## src/rtl/calendar_counter.sv

```systemverilog
// Calendar date counter: day/month/year with Gregorian leap years,
// preset load with legality check, and registered carry/error pulses.
module calendar_counter #(
   parameter int YEAR_W   = 12,
   parameter int YEAR_MIN = 2000,
   parameter int YEAR_MAX = 2399,
   parameter bit WRAP     = 1'b1
) (
   input  logic              clk,
   input  logic              rst_n,
   input  logic              en,
   input  logic              day_tick,
   input  logic              load,
   input  logic [4:0]        set_day,
   input  logic [3:0]        set_month,
   input  logic [YEAR_W-1:0] set_year,
   output logic [4:0]        day,
   output logic [3:0]        month,
   output logic [YEAR_W-1:0] year,
   output logic              month_carry,
   output logic              year_carry,
   output logic              load_err
);

   localparam logic [YEAR_W-1:0] Y_MIN = YEAR_W'(YEAR_MIN);
   localparam logic [YEAR_W-1:0] Y_MAX = YEAR_W'(YEAR_MAX);
   localparam logic [YEAR_W-1:0] Y_ONE = YEAR_W'(1);

   // Gregorian leap rule on the full binary year value.
   function automatic logic is_leap(input logic [YEAR_W-1:0] y);
      int unsigned v;
      v = 32'(y);
      return ((v % 4 == 0) && (v % 100 != 0)) || (v % 400 == 0);
   endfunction

   // Length of month m in year y; months outside 1..12 are screened elsewhere.
   function automatic logic [4:0] days_in(input logic [3:0] m,
                                          input logic [YEAR_W-1:0] y);
      logic [4:0] d;
      case (m)
         4'd4, 4'd6, 4'd9, 4'd11: d = 5'd30;
         4'd2:                    d = is_leap(y) ? 5'd29 : 5'd28;
         default:                 d = 5'd31;
      endcase
      return d;
   endfunction

   logic [4:0] cur_days;
   logic [4:0] set_days;
   logic       load_ok;
   logic       last_day;
   logic       at_year_max;

   assign cur_days    = days_in(month, year);
   assign set_days    = days_in(set_month, set_year);
   assign last_day    = (day >= cur_days);
   assign at_year_max = (year >= Y_MAX);

   assign load_ok = (set_month >= 4'd1) && (set_month <= 4'd12) &&
                    (set_year >= Y_MIN) && (set_year <= Y_MAX) &&
                    (set_day >= 5'd1) && (set_day <= set_days);

   // Date register and one-cycle status pulses; load wins over day_tick.
   // NOTE: every register here uses <= so all branches see pre-edge values.
   always_ff @(posedge clk or negedge rst_n) begin
      if (!rst_n) begin
         day         <= 5'd1;
         month       <= 4'd1;
         year        <= Y_MIN;
         month_carry <= 1'b0;
         year_carry  <= 1'b0;
         load_err    <= 1'b0;
      end else begin
         // NOTE: pulses default low each cycle so they last exactly one cycle.
         month_carry <= 1'b0;
         year_carry  <= 1'b0;
         load_err    <= 1'b0;
         if (en) begin
            if (load) begin
               if (load_ok) begin
                  day   <= set_day;
                  month <= set_month;
                  year  <= set_year;
               end else begin
                  load_err <= 1'b1;
               end
            end else if (day_tick) begin
               if (!last_day) begin
                  day <= day + 5'd1;
               end else if (month != 4'd12) begin
                  day         <= 5'd1;
                  month       <= month + 4'd1;
                  month_carry <= 1'b1;
               end else if (!at_year_max) begin
                  day         <= 5'd1;
                  month       <= 4'd1;
                  year        <= year + Y_ONE;
                  month_carry <= 1'b1;
                  year_carry  <= 1'b1;
               end else if (WRAP) begin
                  day         <= 5'd1;
                  month       <= 4'd1;
                  year        <= Y_MIN;
                  month_carry <= 1'b1;
                  year_carry  <= 1'b1;
               end
            end
         end
      end
   end

endmodule

```

## config.mk

```make
export PLATFORM = ihp-sg13g2
export DESIGN_NAME = calendar_counter
export DESIGN_NICKNAME = d
export VERILOG_FILES = /design/src/rtl/calendar_counter.sv
export SDC_FILE = /design/constraint.sdc
export NUM_CORES = 1
export LEC_CHECK = 0
export ABC_AREA = 1
export BUFFER_PORTS_ARGS = -buffer_cell sg13g2_buf_1
export CAP_MARGIN = 20
export CORE_UTILIZATION = 44
export DETAILED_ROUTE_END_ITERATION = 6
export GPL_TIMING_DRIVEN = 0
export SETUP_SLACK_MARGIN = 0.2
export SYNTH_ARGS = -nofsm -noshare
export SYNTH_HDL_FRONTEND = slang
export SYNTH_SLANG_ARGS = --single-unit
```

## constraint.sdc

```tcl
create_clock -name clk -period 5.95 [get_ports clk]
set_clock_uncertainty 0.05 [all_clocks]
set_input_delay 0 -clock clk [delete_from_list [all_inputs] [get_ports clk]]
set_output_delay 0 -clock clk [all_outputs]
set_load 0.03 [all_outputs]
```

== Yosys cells after proc, flatten, opt, wreduce, memory -nomap -nowiden ==
Cells that the tools add are included.
Cells by class
  $add $sub $neg: 3
  div/mod/pow operators: 4
  magnitude comparators: 8
  equality and inequality tests: 13
  mux-type cells: 31
  reductions and logical operators: 22
Operators with widths (count)
  $logic_not 32->1: 4
  $mux 12: 6
  $mod 12x7->32 const B: 2
  $mod 12x9->32 const B: 2
  $reduce_bool 32->1: 2
  $mux 4: 5
  $mux 5: 4
  $eq 4x3->1 const B: 4
  $eq 4x4->1 const B: 4
  $mux 1: 14
  $add 12x1->12 const B: 1
  $ge 12x11->1 const B: 1
  $ge 12x12->1 const B: 1
  $le 12x12->1 const B: 1
  $eq 4x2->1 const B: 2
  $pmux 2 s2: 2
  $reduce_or 4->1: 2
  $logic_and 1x1->1: 7
  $add 5x1->5 const B: 1
  $ge 5x1->1 const B: 1
  $ge 5x5->1: 1
  $le 5x5->1: 1
  $reduce_and 5->1: 1
  $add 4x1->4 const B: 1
  other kinds (9): 11
Storage, ports and cells
  flip-flop bits (word level): 24
  input bits: 26
  output and inout port bits: 24
  logic and storage cells: 87

== Longest topological paths before layout ==
Gate-level depths: netlist of run 1.
  depth after elaboration: 11
  gate-level depth with buffers: 38
  gate-level depth less buffers: 36

== Worst setup path before layout of run 1 ==
Ideal clock, no wire load.
  path type: reg-to-reg
  start: register year[11]
  end: register year[5]
  library setup time: 119 ps
  data arrival time: 2655 ps
  data required time: 5781 ps
  slack: 3126 ps
  cell stages (with the launch flop): 37
  buffers on the path: 3
  period minus slack after synthesis: 2824 ps
  path through: dfrbpq_1 -> buf_8 -> inv_2 -> nor2_2 -> inv_1 -> a21oi_2 -> nand2_2 -> nor2_2 -> inv_2 -> nand2_2 -> nand2b_2 -> xnor2_1 -> nor2_2 -> nand2_2 -> nand2_2 -> nand2_2 -> xnor2_1 -> nor2b_2 -> nor2_2 -> nand2_2 -> nand2_2 -> nand2_2 -> nand2_2 -> xor2_1 -> nor2_1 -> nor2_1 -> nand2_2 -> nand2_2 -> nand2_2 -> nand2_2 -> nand2_2 -> nand2_2 -> buf_8 -> nand3_1 -> buf_4 -> nand2_2 -> nand2_2
On the way
  cells in the longest elaborated chain, start to end: 9
  elaborated cells between the ends (all ways): 17
  those cells by class: 2 x div; 2 x order compare; 7 x mux; 6 x reduce/logical
RTL lines
  from (decl): line 19  | output logic [YEAR_W-1:0] year,
  from (signal assigned): line 83  | year <= set_year;
  from (signal assigned): line 97  | year <= year + Y_ONE;
  $mod 12x7->32: line 33  | return ((v % 4 == 0) && (v % 100 != 0)) || (v % 400 == 0);
  $reduce_bool 32->1: line 33
  $logic_and 1x1->1: line 33
  $logic_or 1x1->1: line 33
  $mux 1: line 42  | 4'd2: d = is_leap(y) ? 5'd29 : 5'd28;
  $pmux 2 s2: line 40  | case (m)
  $ge 5x5->1: line 56  | assign last_day = (day >= cur_days);
  $reduce_bool 2->1 (no source line)
  $reduce_and 5->1 (no source line)
Parallel ways exist; a longest one is shown, timed or not. The select of a mux whose other input is x is not followed.
A chain may end at the register's enable or synchronous reset.

== Worst setup path in the final report of run 1 ==
  start: register year[9]
  end: register year[10]
The elaborated chain is that of the path after synthesis.

==> results of run 1 <==
-- layout by cell type, fill, tap and decap left out, drive strengths merged --
| cell | count |
|---|---|
| nand2 | 126 |
| buf | 80 |
| nor2 | 57 |
| inv | 53 |
| o21ai | 36 |
| nand3 | 27 |
| a21oi | 25 |
| dfrbpq | 24 |
| nor2b | 15 |
| xnor2 | 12 |
| nand4 | 12 |
| nand2b | 12 |
| nor3 | 8 |
| xor2 | 5 |
| and2 | 4 |
| a22oi | 4 |
| dlygate4sd3 | 4 |
| nor4 | 3 |
| nand3b | 3 |
| a221oi | 2 |
| or2 | 1 |
-- layout make-up --
| class | count | share of cell area (%) |
|---|---|---|
| plain buffers | 15 | 3.80 |
| flip-flops and latches | 24 | 21.4 |
| multi-input cells | 352 | 58.6 |
| clock buffers | 5 | 1.32 |
| repair buffers | 64 | 9.13 |
| inverters | 53 | 5.75 |
-- tightest hold or removal path: cells and delay by family --
kind | cells | cell delay, ns
AO/OA/AOI/OAI | 1 | 0.04
AND/OR/NAND/NOR | 1 | 0.07
buffers and inverters | 1 | 0.11
-- per-stage QoR --
stage / std cells / setup WS (ns)
finish: 513 / 2.34
global route: 513 / 1.96
CTS: 512 / 2.33
detailed placement: 504 / 2.35
global placement: 491 / 2.94
floorplan: 444 / 3.13
-- path summary, 6_finish.rpt --
kind / end / slack (ns) / cells after the start
max: year[10] / 2.34 / 37
min: load_err / 0.003 / 3
max reg2reg: year[10] / 2.34 / 37
min reg2reg: year[4] / 0.25 / 2
max in group asynchronous: year[2] / 4.95 / 4
min in group asynchronous: year[9] / 0.34 / 2
-- registers in the layout, indices dropped and copies added, names as in the netlist --
register,flops
month_carry,1
year_carry,1
year,12
load_err,1
month,4
day,5
-- layer usage --
metal / track usage, % / share of wire, % / vias to the layer above
Metal5: 0 / 0 / -
Metal3: 11.0 / 43 / 49
Metal1: - / - / 1584
Metal4: 0 / 3.1 / 0
Metal2: 18.7 / 54 / 1220
-- cells by family (layout without fill, tap and decap cells) --
kind of cell | count (synthesis) | count (layout) | synth area share (%)
buf+inv | 68 | 137 | 10.7
compound gates | 67 | 67 | 12.8
xor+xnor | 17 | 17 | 5.02
flops | 24 | 24 | 23.9
simple gates | 268 | 268 | 47.5
-- power by group through the flow --
stage | registers [W] | logic, W | clock network, W
6_report | 0.000315 | 0.000578 | 0.0000680
5_1_grt | 0.000321 | 0.000645 | 0.0000770
3_5_place_dp | 0.000319 | 0.000576 | 0
3_3_place_gp | 0.000319 | 0.000553 | 0
2_1_floorplan | 0.000340 | 0.000434 | 0
4_1_cts | 0.000316 | 0.000579 | 0.0000697
==> key figures, run 1 <==
Status
  – Status: complete, no violations

Detailed routing
  – Average routed wire per standard cell: 19.7 um
  – # DRC: 0
  – Initial DRC count: 170
  – Routed Antenna Nets: 0
  – Vias after detailed routing: 2853
  – First-pass DRT Iterations: 4
  – Via density: 5.56
  – Metal2 WL: 5500 um
  – Total Wirelength: 10100 um
  – Metal4 wire len: 312 um
  – WL Metal3: 4300 um

Setup path
  – Slowest CP cell: buf_1
  – CP startpoint: year[9]
  – Worst-path fanout max: 8
  – Critical Path Sink Type: flip-flop
  – Cell family with most CP delay: simple AND/OR/NAND/NOR gates
  – CP bufs+invs: 7
  – CP max stage delay: 0.20 ns
  – Required time of the critical path: 5.98 ns
  – Kind of critical path: flip-flop to flip-flop
  – Worst r2r src: year[9]
  – Cell mode on critical path: nand2_2
  – Worst EP arrival: 3.64 ns
  – Startpoint Class: flip-flop

Logic synthesis
  – Register area share after synthesis: 23.9%
  – Library cells used by synthesis: 31
  – Ranking of synthesized cells by area: dfrbpq_1 24%, nand2_1 12%, nand2_2 10%
  – Post-Syn Nets: 470
  – Seq cells post-synth: 24
  – Cell taking the most area after synthesis: dfrbpq_1
  – Average size of a mapped cell: 11.1 um2
  – Post-synth top cells: 80 x nand2_1, 52 x nor2_1, 46 x inv_1, 46 x nand2_2, 36 x o21ai_1
  – Synth Flop Type: dfrbpq_1
  – Synth warn: 1
  – Most common cell in the netlist: nand2_1
  – Mapped Area: 4910 um2
  – Synth Instances: 444
  – Synth top area share: 23.9%

Finish
  – # diodes: 0
  – Multi-input logic area: 3210 um2
  – Register Area: 1180 um2
  – Share of post-route cells with drive strength above 1: 14.8%
  – Final net count: 541
  – Post-Route Utilization: 51.1%
  – Final instance area: 5490 um2
  – Fillers: 704
  – Layout overhead on the synthesized area: 11.7%

Power
  – P_leak: 341 nW
  – Switching part of the total power: 43.8%
  – P_sw: 0.000421 W
  – Overall power: 0.000961 W
  – Flop pwr share: 32.8%
  – Pwr/cell area: 175 nW/um2
  – Logic pwr share: 60.1%
  – Share of total power in the clock network: 7.1%
  – VDD IR max: 3010 uV
  – Int Pwr: 0.000540 W

Clocking
  – Cts hold-fix bufs: 3
  – Clock Tree Root: buf_4
  – # Post-CTS Setup Buffers: 0
  – CTS Buf Count: 5
  – Worst-path clk slew: 0.05 ns
  – Worst-Skew Late Latency: 0.20 ns
  – Htree depth: 2
  – CTS max path bufs: 2
  – Post-CTS Resized: 0
  – CTS tree: done
  – CTS sink count: 24

Placed design
  – RePlAce Congestion: 0.512
  – DP Wirelength: 8520 um
  – Port bufs: 47
  – Placed Area: 5350 um2

Worst hold path
  – Hold Path Origin: load
  – Worst hold path type: input pin to flip-flop

Floorplan
  – Tap Count: 0
  – Io pins: 50
  – Vert. Die Dim: 141 um
  – Initial core utilization: 45.8%
  – Core area: 10700 um2
  – Die ar.: 19800 um2
  – # rows: 27
  – Die Wd: 141 um

Timing
  – Final setup TNS: 0 ns
  – Max-fanout violation count: 0
  – Final Hold Fails: 0
  – RSZ-0062 raised after global routing: false
  – F_max: 277 MHz
  – Final setup vio count: 0
  – Final Critical Period: 3.61 ns
  – Worst-Margin Slew: 0.281 ns
  – Max Slew Vio Count: 0
  – Max_slew headroom: 88.8%
  – Final period utilization: 60.6%
  – Hold slack: 0.00316 ns

GRT
  – First-pass GRT wire length: 16600 um
  – Maximum number of pins on one net before global-route repair: 9
  – Vias in the first global route: 2829
  – Congestion Overflow GR: 0
  – Total GRT Usage: 7.19%
  – Initial antenna violation count: 0

Run
  – Max-Cap Viols: 0
Power figures use the tool's default switching activity.
==> run 2, diff against run 1 <==
clock period = 3.55 ns   (was 5.95 ns; I/O delays follow)
==> run 2 against run 1 <==
Compared with the run above:
- clock-buffer cell count unchanged
- global-route usage barely moved
- setup slack got worse by 1.9 ns
- sequential power increased by 68%
- non-clock buffer count rose by 6
- clock power is 66% higher
- critical path type unchanged
- critical endpoint is now year[6]
==> key figures, run 2 (synthesis gave the netlist of run 1 again) <==
Clocking
  – CTS sink count: 24 (unchanged)
  – Worst-Skew Late Latency: 0.20 ns (about the same)
  – Worst-path clk slew: 0.05 ns (about the same)
  – CTS Buf Count: 5 (unchanged)
  – CTS tree: done
  – CTS max path bufs: 2 (unchanged)
  – Clock Tree Root: buf_4
  – Htree depth: 2 (unchanged)

Setup path
  – R2r worst-path depth: 34 (-8.1%)
  – CP bufs+invs: 8 (+1)
  – Slowest CP cell: dfrbpq_1
  – Worst r2r src: year[9]
  – CP max stage delay: 0.19 ns (about the same)
  – Worst EP arrival: 3.09 ns (-0.55 ns)
  – Critical Path Sink Type: flip-flop
  – Required time of the critical path: 3.57 ns (-2.41 ns)
  – Cell family with most CP delay: simple AND/OR/NAND/NOR gates
  – Worst-path fanout max: 8 (unchanged)
  – Cell mode on critical path: nand2_2
  – Reg-to-Reg End: year[6]
  – Kind of critical path: flip-flop to flip-flop
  – Reg2Reg Setup Slack: 0.48 ns (-1.86 ns)
  – Startpoint Class: flip-flop

Power
  – Overall power: 0.00165 W (+72%)
  – Share of total power in the clock network: 6.8% (-0.3 points)
  – P_leak: 337 nW (-1.2%)
  – Flop pwr share: 32.0% (-0.8 points)
  – P_sw: 0.000717 W (+70%)
  – Int Pwr: 0.000931 W (+73%)
  – Switching part of the total power: 43.5% (-0.31 points)
  – VDD IR max: 6070 uV (+100%)
  – Pwr/cell area: 296 nW/um2 (+69%)
  – Logic pwr share: 61.1% (+1.0 points)

Floorplan
  – Tap Count: 0 (unchanged)
  – Initial core utilization: 45.8% (unchanged)
  – Io pins: 50 (unchanged)
  – Vert. Die Dim: 141 um (unchanged)
  – Core area: 10700 um2 (unchanged)
  – Die ar.: 19800 um2 (unchanged)
  – # rows: 27 (unchanged)
  – Die Wd: 141 um (unchanged)

Timing
  – Max Slew Vio Count: 0 (unchanged)
  – Final period utilization: 86.4% (+26 points)
  – Setup ws final: 0.483 ns (-1.86 ns)
  – Final Hold Fails: 0 (unchanged)
  – Max_slew headroom: 88.9% (+0.12 points)
  – Max-fanout violation count: 0 (unchanged)
  – Final setup vio count: 0 (unchanged)
  – F_max: 326 MHz (+18%)
  – Worst-Margin Slew: 0.278 ns (-0.00312 ns)
  – RSZ-0062 raised after global routing: false
  – Final Critical Period: 3.07 ns (-0.541 ns)

Detailed routing
  – Initial DRC count: 180 (+5.9%)
  – # DRC: 0 (unchanged)
  – Metal2 WL: 5600 um (+1.8%)
  – Via density: 5.55 (-0.22%)
  – Vias after detailed routing: 2880 (+0.95%)
  – WL Metal3: 4310 um (+0.28%)
  – Total Wirelength: 10200 um (+1.3%)
  – First-pass DRT Iterations: 4 (unchanged)
  – Average routed wire per standard cell: 19.7 um (+0.15%)
  – Routed Antenna Nets: 0 (unchanged)
  – Metal4 wire len: 337 um (+8.0%)

Finish
  – # diodes: 0 (unchanged)
  – Most common cell after layout, fill and taps aside: nand2_1
  – Share of post-route cells with drive strength above 1: 16.0% (+1.2 points)
  – Largest register FFs: 12 (unchanged)
  – Most flops, register: year
  – Final net count: 547 (+1.1%)
  – Multi-input logic area: 3220 um2 (+0.34%)
  – Top flop regs: year: 12 flops, day: 5 flops, month: 4 flops
  – Register Area: 1180 um2 (unchanged)
  – Fillers: 702 (-0.28%)
  – Layout overhead on the synthesized area: 13.4%
  – Most frequent cells in the layout: 78 x nand2_1, 68 x buf_1, 51 x nor2_1

Worst hold path
  – Hold EP: load_err
  – Hold path depth: 3 (unchanged)
  – Worst hold path type: input pin to flip-flop
  – Hold Path Origin: load

Run
  – Max-Cap Viols: 0 (unchanged)

GRT
  – Vias in the first global route: 2844 (+0.53%)
  – Maximum number of pins on one net before global-route repair: 9 (unchanged)
  – Congestion Overflow GR: 0 (unchanged)
  – First-pass GRT wire length: 16700 um (+0.43%)
  – Initial antenna violation count: 0 (unchanged)
  – Total GRT Usage: 7.21% (+0.020 points)

Placed design
  – RePlAce Congestion: 0.512 (unchanged)
  – Port bufs: 47 (unchanged)
  – DP Wirelength: 8520 um (unchanged)
  – Pre-CTS WS: -0.0512 ns (-2.40 ns)

Status
  – Status: complete, no violations
-- run 2: changes by cell type in the layout (fill, tap and decap cells not counted), sizes merged --
cell and change:
buf +6
-- run 2: final cells by class --
type / instances / area share [%]
Clock buffer: 5 / 1.30
Timing Repair Buffer: 70 / 10.3
Sequential cell: 24 / 21.1
Inverter: 53 / 5.67
Buffer: 15 / 3.75
Multi-Input combinational cell: 352 / 57.9
-- run 2: worst max path at each step --
stage | startpoint | end | slack, ns | cells after the start
5_1_grt | year[9] | year[6] | 0.19 | 34
3_5_place_dp | year[9] | year[10] | -0.05 | 37
2_1_floorplan | year[11] | year[5] | 0.73 | 36
3_3_place_gp | year[8] | year[5] | 0.54 | 34
4_1_cts | year[9] | year[10] | 0.22 | 37
6_report | year[9] | year[6] | 0.48 | 34
-- run 2: worst min-delay path, cell delays in order --
cell and delay [ns]:
buf_1 0.11, nand2_1 0.07, a21oi_1 0.04
-- run 2: what timing repair did --
action,CTS,global route
resized for setup,2,9
hold buffers,3,1
setup buffers,2,4
pin swaps,3,5
endpoints found under the setup margin,10,19
endpoints found under the hold margin,3,1
-- run 2: power groups by stage --
stage	Clock [W]	Combinational [W]	Sequential [W]
detailed placement	0	0.000965	0.000535
CTS	0.000117	0.000982	0.000530
global placement	0	0.000927	0.000534
finish	0.000113	0.00101	0.000528
global route	0.000129	0.00112	0.000538
floorplan	0	0.000727	0.000570
-- run 2: through the flow --
step | utilization, % | hold slack (ns) | cells | setup TNS [ns] | area (um2)
after floorplan | - | 0.0470 | 444 | 0 | 4910
after global routing | 51.9 | 0.0132 | 519 | 0 | 5570
after detailed placement | 49.9 | 0.141 | 504 | -0.337 | 5350
final | 51.9 | 0.00791 | 519 | 0 | 5570
after CTS | 51.2 | 0.00351 | 514 | 0 | 5490
after global placement | 49.0 | 0.153 | 491 | 0 | 5250
-- run 2: per-layer routing --
metal	up-vias	GRT usage (%)	part of all wire, %
Metal4	0	0	3.3
Metal2	1236	18.7	55
Metal3	48	11.0	42
Metal5	-	0	0
Metal1	1596	-	-
==> run 3, diff against run 2 <==
CORE_MARGIN = 30   (was default)
==> run 3 against run 2 <==
Compared with the run above:
- the run now ends with hold timing unresolved
- via count increased by 0.52%
- critical path depth increased by 2
- combinational power about the same
- setup slack improved by 0.024 ns
- core utilization decreased by 0.15 points
- first-iteration DRC count increased by 8.9%
- register-to-register slack improved by 0.02 ns
- design area decreased by 0.29%
- clock power about the same
- global-route usage decreased by 2.0 points
- sequential share of layout area increased by 0.062 points
- critical path type unchanged
- largest power group unchanged
- highest routed layer unchanged
==> key figures, run 3 (synthesis gave the netlist of run 1 again) <==
Status
  – Status: finished with violations
  – Violated checks: hold timing

Power
  – Flop pwr share: 32.2% (+0.2 points)
  – Int Pwr: 0.000926 W (-0.59%)
  – P_leak: 340 nW (+0.80%)
  – Pwr/cell area: 296 nW/um2 (about the same)
  – Share of total power in the clock network: 7.1% (+0.3 points)
  – VDD IR max: 3990 uV (-34%)
  – P_sw: 0.000717 W (about the same)
  – Logic pwr share: 60.7% (-0.4 points)
  – Switching part of the total power: 43.6% (+0.12 points)

Clocking
  – Worst-path clk slew: 0.05 ns (about the same)
  – CTS max path bufs: 2 (unchanged)
  – Htree depth: 2 (unchanged)
  – Worst-Skew Late Latency: 0.20 ns (about the same)
  – CTS sink count: 24 (unchanged)
  – CTS tree: done
  – Clock Tree Root: buf_4
  – CTS Buf Count: 5 (unchanged)

GRT
  – Maximum number of pins on one net before global-route repair: 9 (unchanged)
  – Initial antenna violation count: 0 (unchanged)
  – Vias in the first global route: 2830 (-0.49%)
  – Total GRT Usage: 5.21% (-2.0 points)
  – First-pass GRT wire length: 17200 um (+3.2%)
  – Congestion Overflow GR: 0 (unchanged)

Timing
  – Max_slew headroom: 88.8% (-0.15 points)
  – Final setup vio count: 0 (unchanged)
  – Final Hold Fails: 1 (+1)
  – Max Slew Vio Count: 0 (unchanged)
  – Max-fanout violation count: 0 (unchanged)
  – Hold slack: -0.00780 ns (-0.0157 ns)
  – Final Critical Period: 3.04 ns (-0.0245 ns)
  – RSZ-0062 raised after global routing: false
  – Setup ws final: 0.507 ns (+0.0245 ns)
  – F_max: 329 MHz (+0.80%)
  – Final period utilization: 85.7% (-0.69 points)
  – Worst-Margin Slew: 0.281 ns (+0.00367 ns)

Detailed routing
  – # DRC: 0 (unchanged)
  – Total Wirelength: 10900 um (+6.5%)
  – Routed Antenna Nets: 0 (unchanged)
  – First-pass DRT Iterations: 4 (unchanged)
  – Initial DRC count: 196 (+8.9%)
  – Average routed wire per standard cell: 21.0 um (+6.5%)
  – Metal2 WL: 5910 um (+5.6%)
  – WL Metal3: 4750 um (+10%)
  – Vias after detailed routing: 2895 (+0.52%)
  – Via density: 5.58 (+0.52%)
  – Uppermost layer routed: Metal4
  – Metal4 wire len: 245 um (-27%)

Finish
  – Final net count: 547 (unchanged)
  – Final instance area: 5550 um2 (-0.29%)
  – Layout overhead on the synthesized area: 13.0%
  – Most frequent cells in the layout: 79 x nand2_1, 69 x buf_1, 52 x nor2_1
  – Top flop regs: year: 12 flops, day: 5 flops, month: 4 flops
  – Most common cell after layout, fill and taps aside: nand2_1
  – Most flops, register: year
  – Share of post-route cells with drive strength above 1: 15.6% (-0.39 points)
  – Fillers: 694 (-1.1%)
  – Largest register FFs: 12 (unchanged)
  – # diodes: 0 (unchanged)

Floorplan
  – Die Wd: 166 um (+18%)
  – Core area: 10700 um2 (unchanged)
  – Initial core utilization: 45.8% (unchanged)
  – Io pins: 50 (unchanged)
  – Vert. Die Dim: 166 um (+18%)
  – Tap Count: 0 (unchanged)
  – # rows: 27 (unchanged)
  – Die ar.: 27400 um2 (+39%)

Setup path
  – Cell family with most CP delay: simple AND/OR/NAND/NOR gates
  – Kind of critical path: flip-flop to flip-flop
  – CP bufs+invs: 7 (-1)
  – Cell mode on critical path: nand2_2
  – Slowest CP cell: dfrbpq_1
  – Critical Path Sink Type: flip-flop
  – Worst EP arrival: 3.07 ns (-0.02 ns)
  – Required time of the critical path: 3.57 ns (about the same)
  – Worst-path fanout max: 8 (unchanged)
  – Startpoint Class: flip-flop
  – CP max stage delay: 0.20 ns (about the same)

Placed design
  – RePlAce Congestion: 0.506 (-1.0%)
  – DP Wirelength: 9150 um (+7.4%)
  – Port bufs: 47 (unchanged)
  – Placed Area: 5350 um2 (unchanged)
  – Pre-CTS WS: -0.0332 ns (+0.0181 ns)

Worst hold path
  – Worst hold path type: input pin to flip-flop

Run
  – Max-Cap Viols: 0 (unchanged)
## run 3: repair_timing
item	4_1_cts	5_1_grt
setup endpoints to repair	9	16
setup buffers	3	4
pin swaps	3	4
cloned	0	0
gates resized for setup	2	7
hold buffers	3	0
hold endpoints to repair	3	0
## run 3: final cells by class
class                           count  area, um2  area share [%]
Timing Repair Buffer               70        564            10.2
Buffer                             15        209            3.76
Clock buffer                        5       72.6            1.31
Multi-Input combinational cell    352       3220            57.9
Inverter                           53        316            5.68
Sequential cell                    24       1180            21.2
## run 3: worst register-to-register path: cells and delay by family (launching register included)
kind / cells / stage delay [ns]
AND/OR/NAND/NOR: 25 / 1.65
buffers and inverters: 7 / 0.59
AO/OA/AOI/OAI: 3 / 0.25
flip-flops: 1 / 0.20
XOR/XNOR: 1 / 0.13
## run 3: through the flow
step | utilization, % | instances | power, W | setup TNS [ns]
2_1_floorplan | - | 444 | 0.00130 | 0
3_3_place_gp | 49.0 | 491 | 0.00147 | 0
3_5_place_dp | 49.9 | 504 | 0.00150 | -0.198
4_1_cts | 51.2 | 515 | 0.00163 | 0
5_1_grt | 51.8 | 519 | 0.00177 | 0
6_report | 51.8 | 519 | 0.00164 | 0
## run 3: power groups by stage
stage / sequential [W] / clock [W] / combinational [W]
6_report: 0.000529 / 0.000116 / 0.000997
3_5_place_dp: 0.000535 / 0 / 0.000966
5_1_grt: 0.000539 / 0.000126 / 0.00110
3_3_place_gp: 0.000533 / 0 / 0.000935
4_1_cts: 0.000530 / 0.000119 / 0.000983
2_1_floorplan: 0.000570 / 0 / 0.000727
## run 3: final timing paths
check	start	end	slack (ns)	cells after the start
setup / recovery	year[9]	year[10]	0.51	36
hold / removal	load	load_err	-0.008	3
setup reg to reg	year[9]	year[10]	0.51	36
hold reg to reg	year[4]	year[4]	0.24	2
max in group asynchronous	rst_n	year_carry	2.87	3
min in group asynchronous	rst_n	year[9]	0	1
## run 3: layer usage
metal / vias up / track usage, %
Metal3: 44 / 7.99
Metal4: 0 / 0
Metal2: 1253 / 13.5
Metal5: - / 0
Metal1: 1598 / -
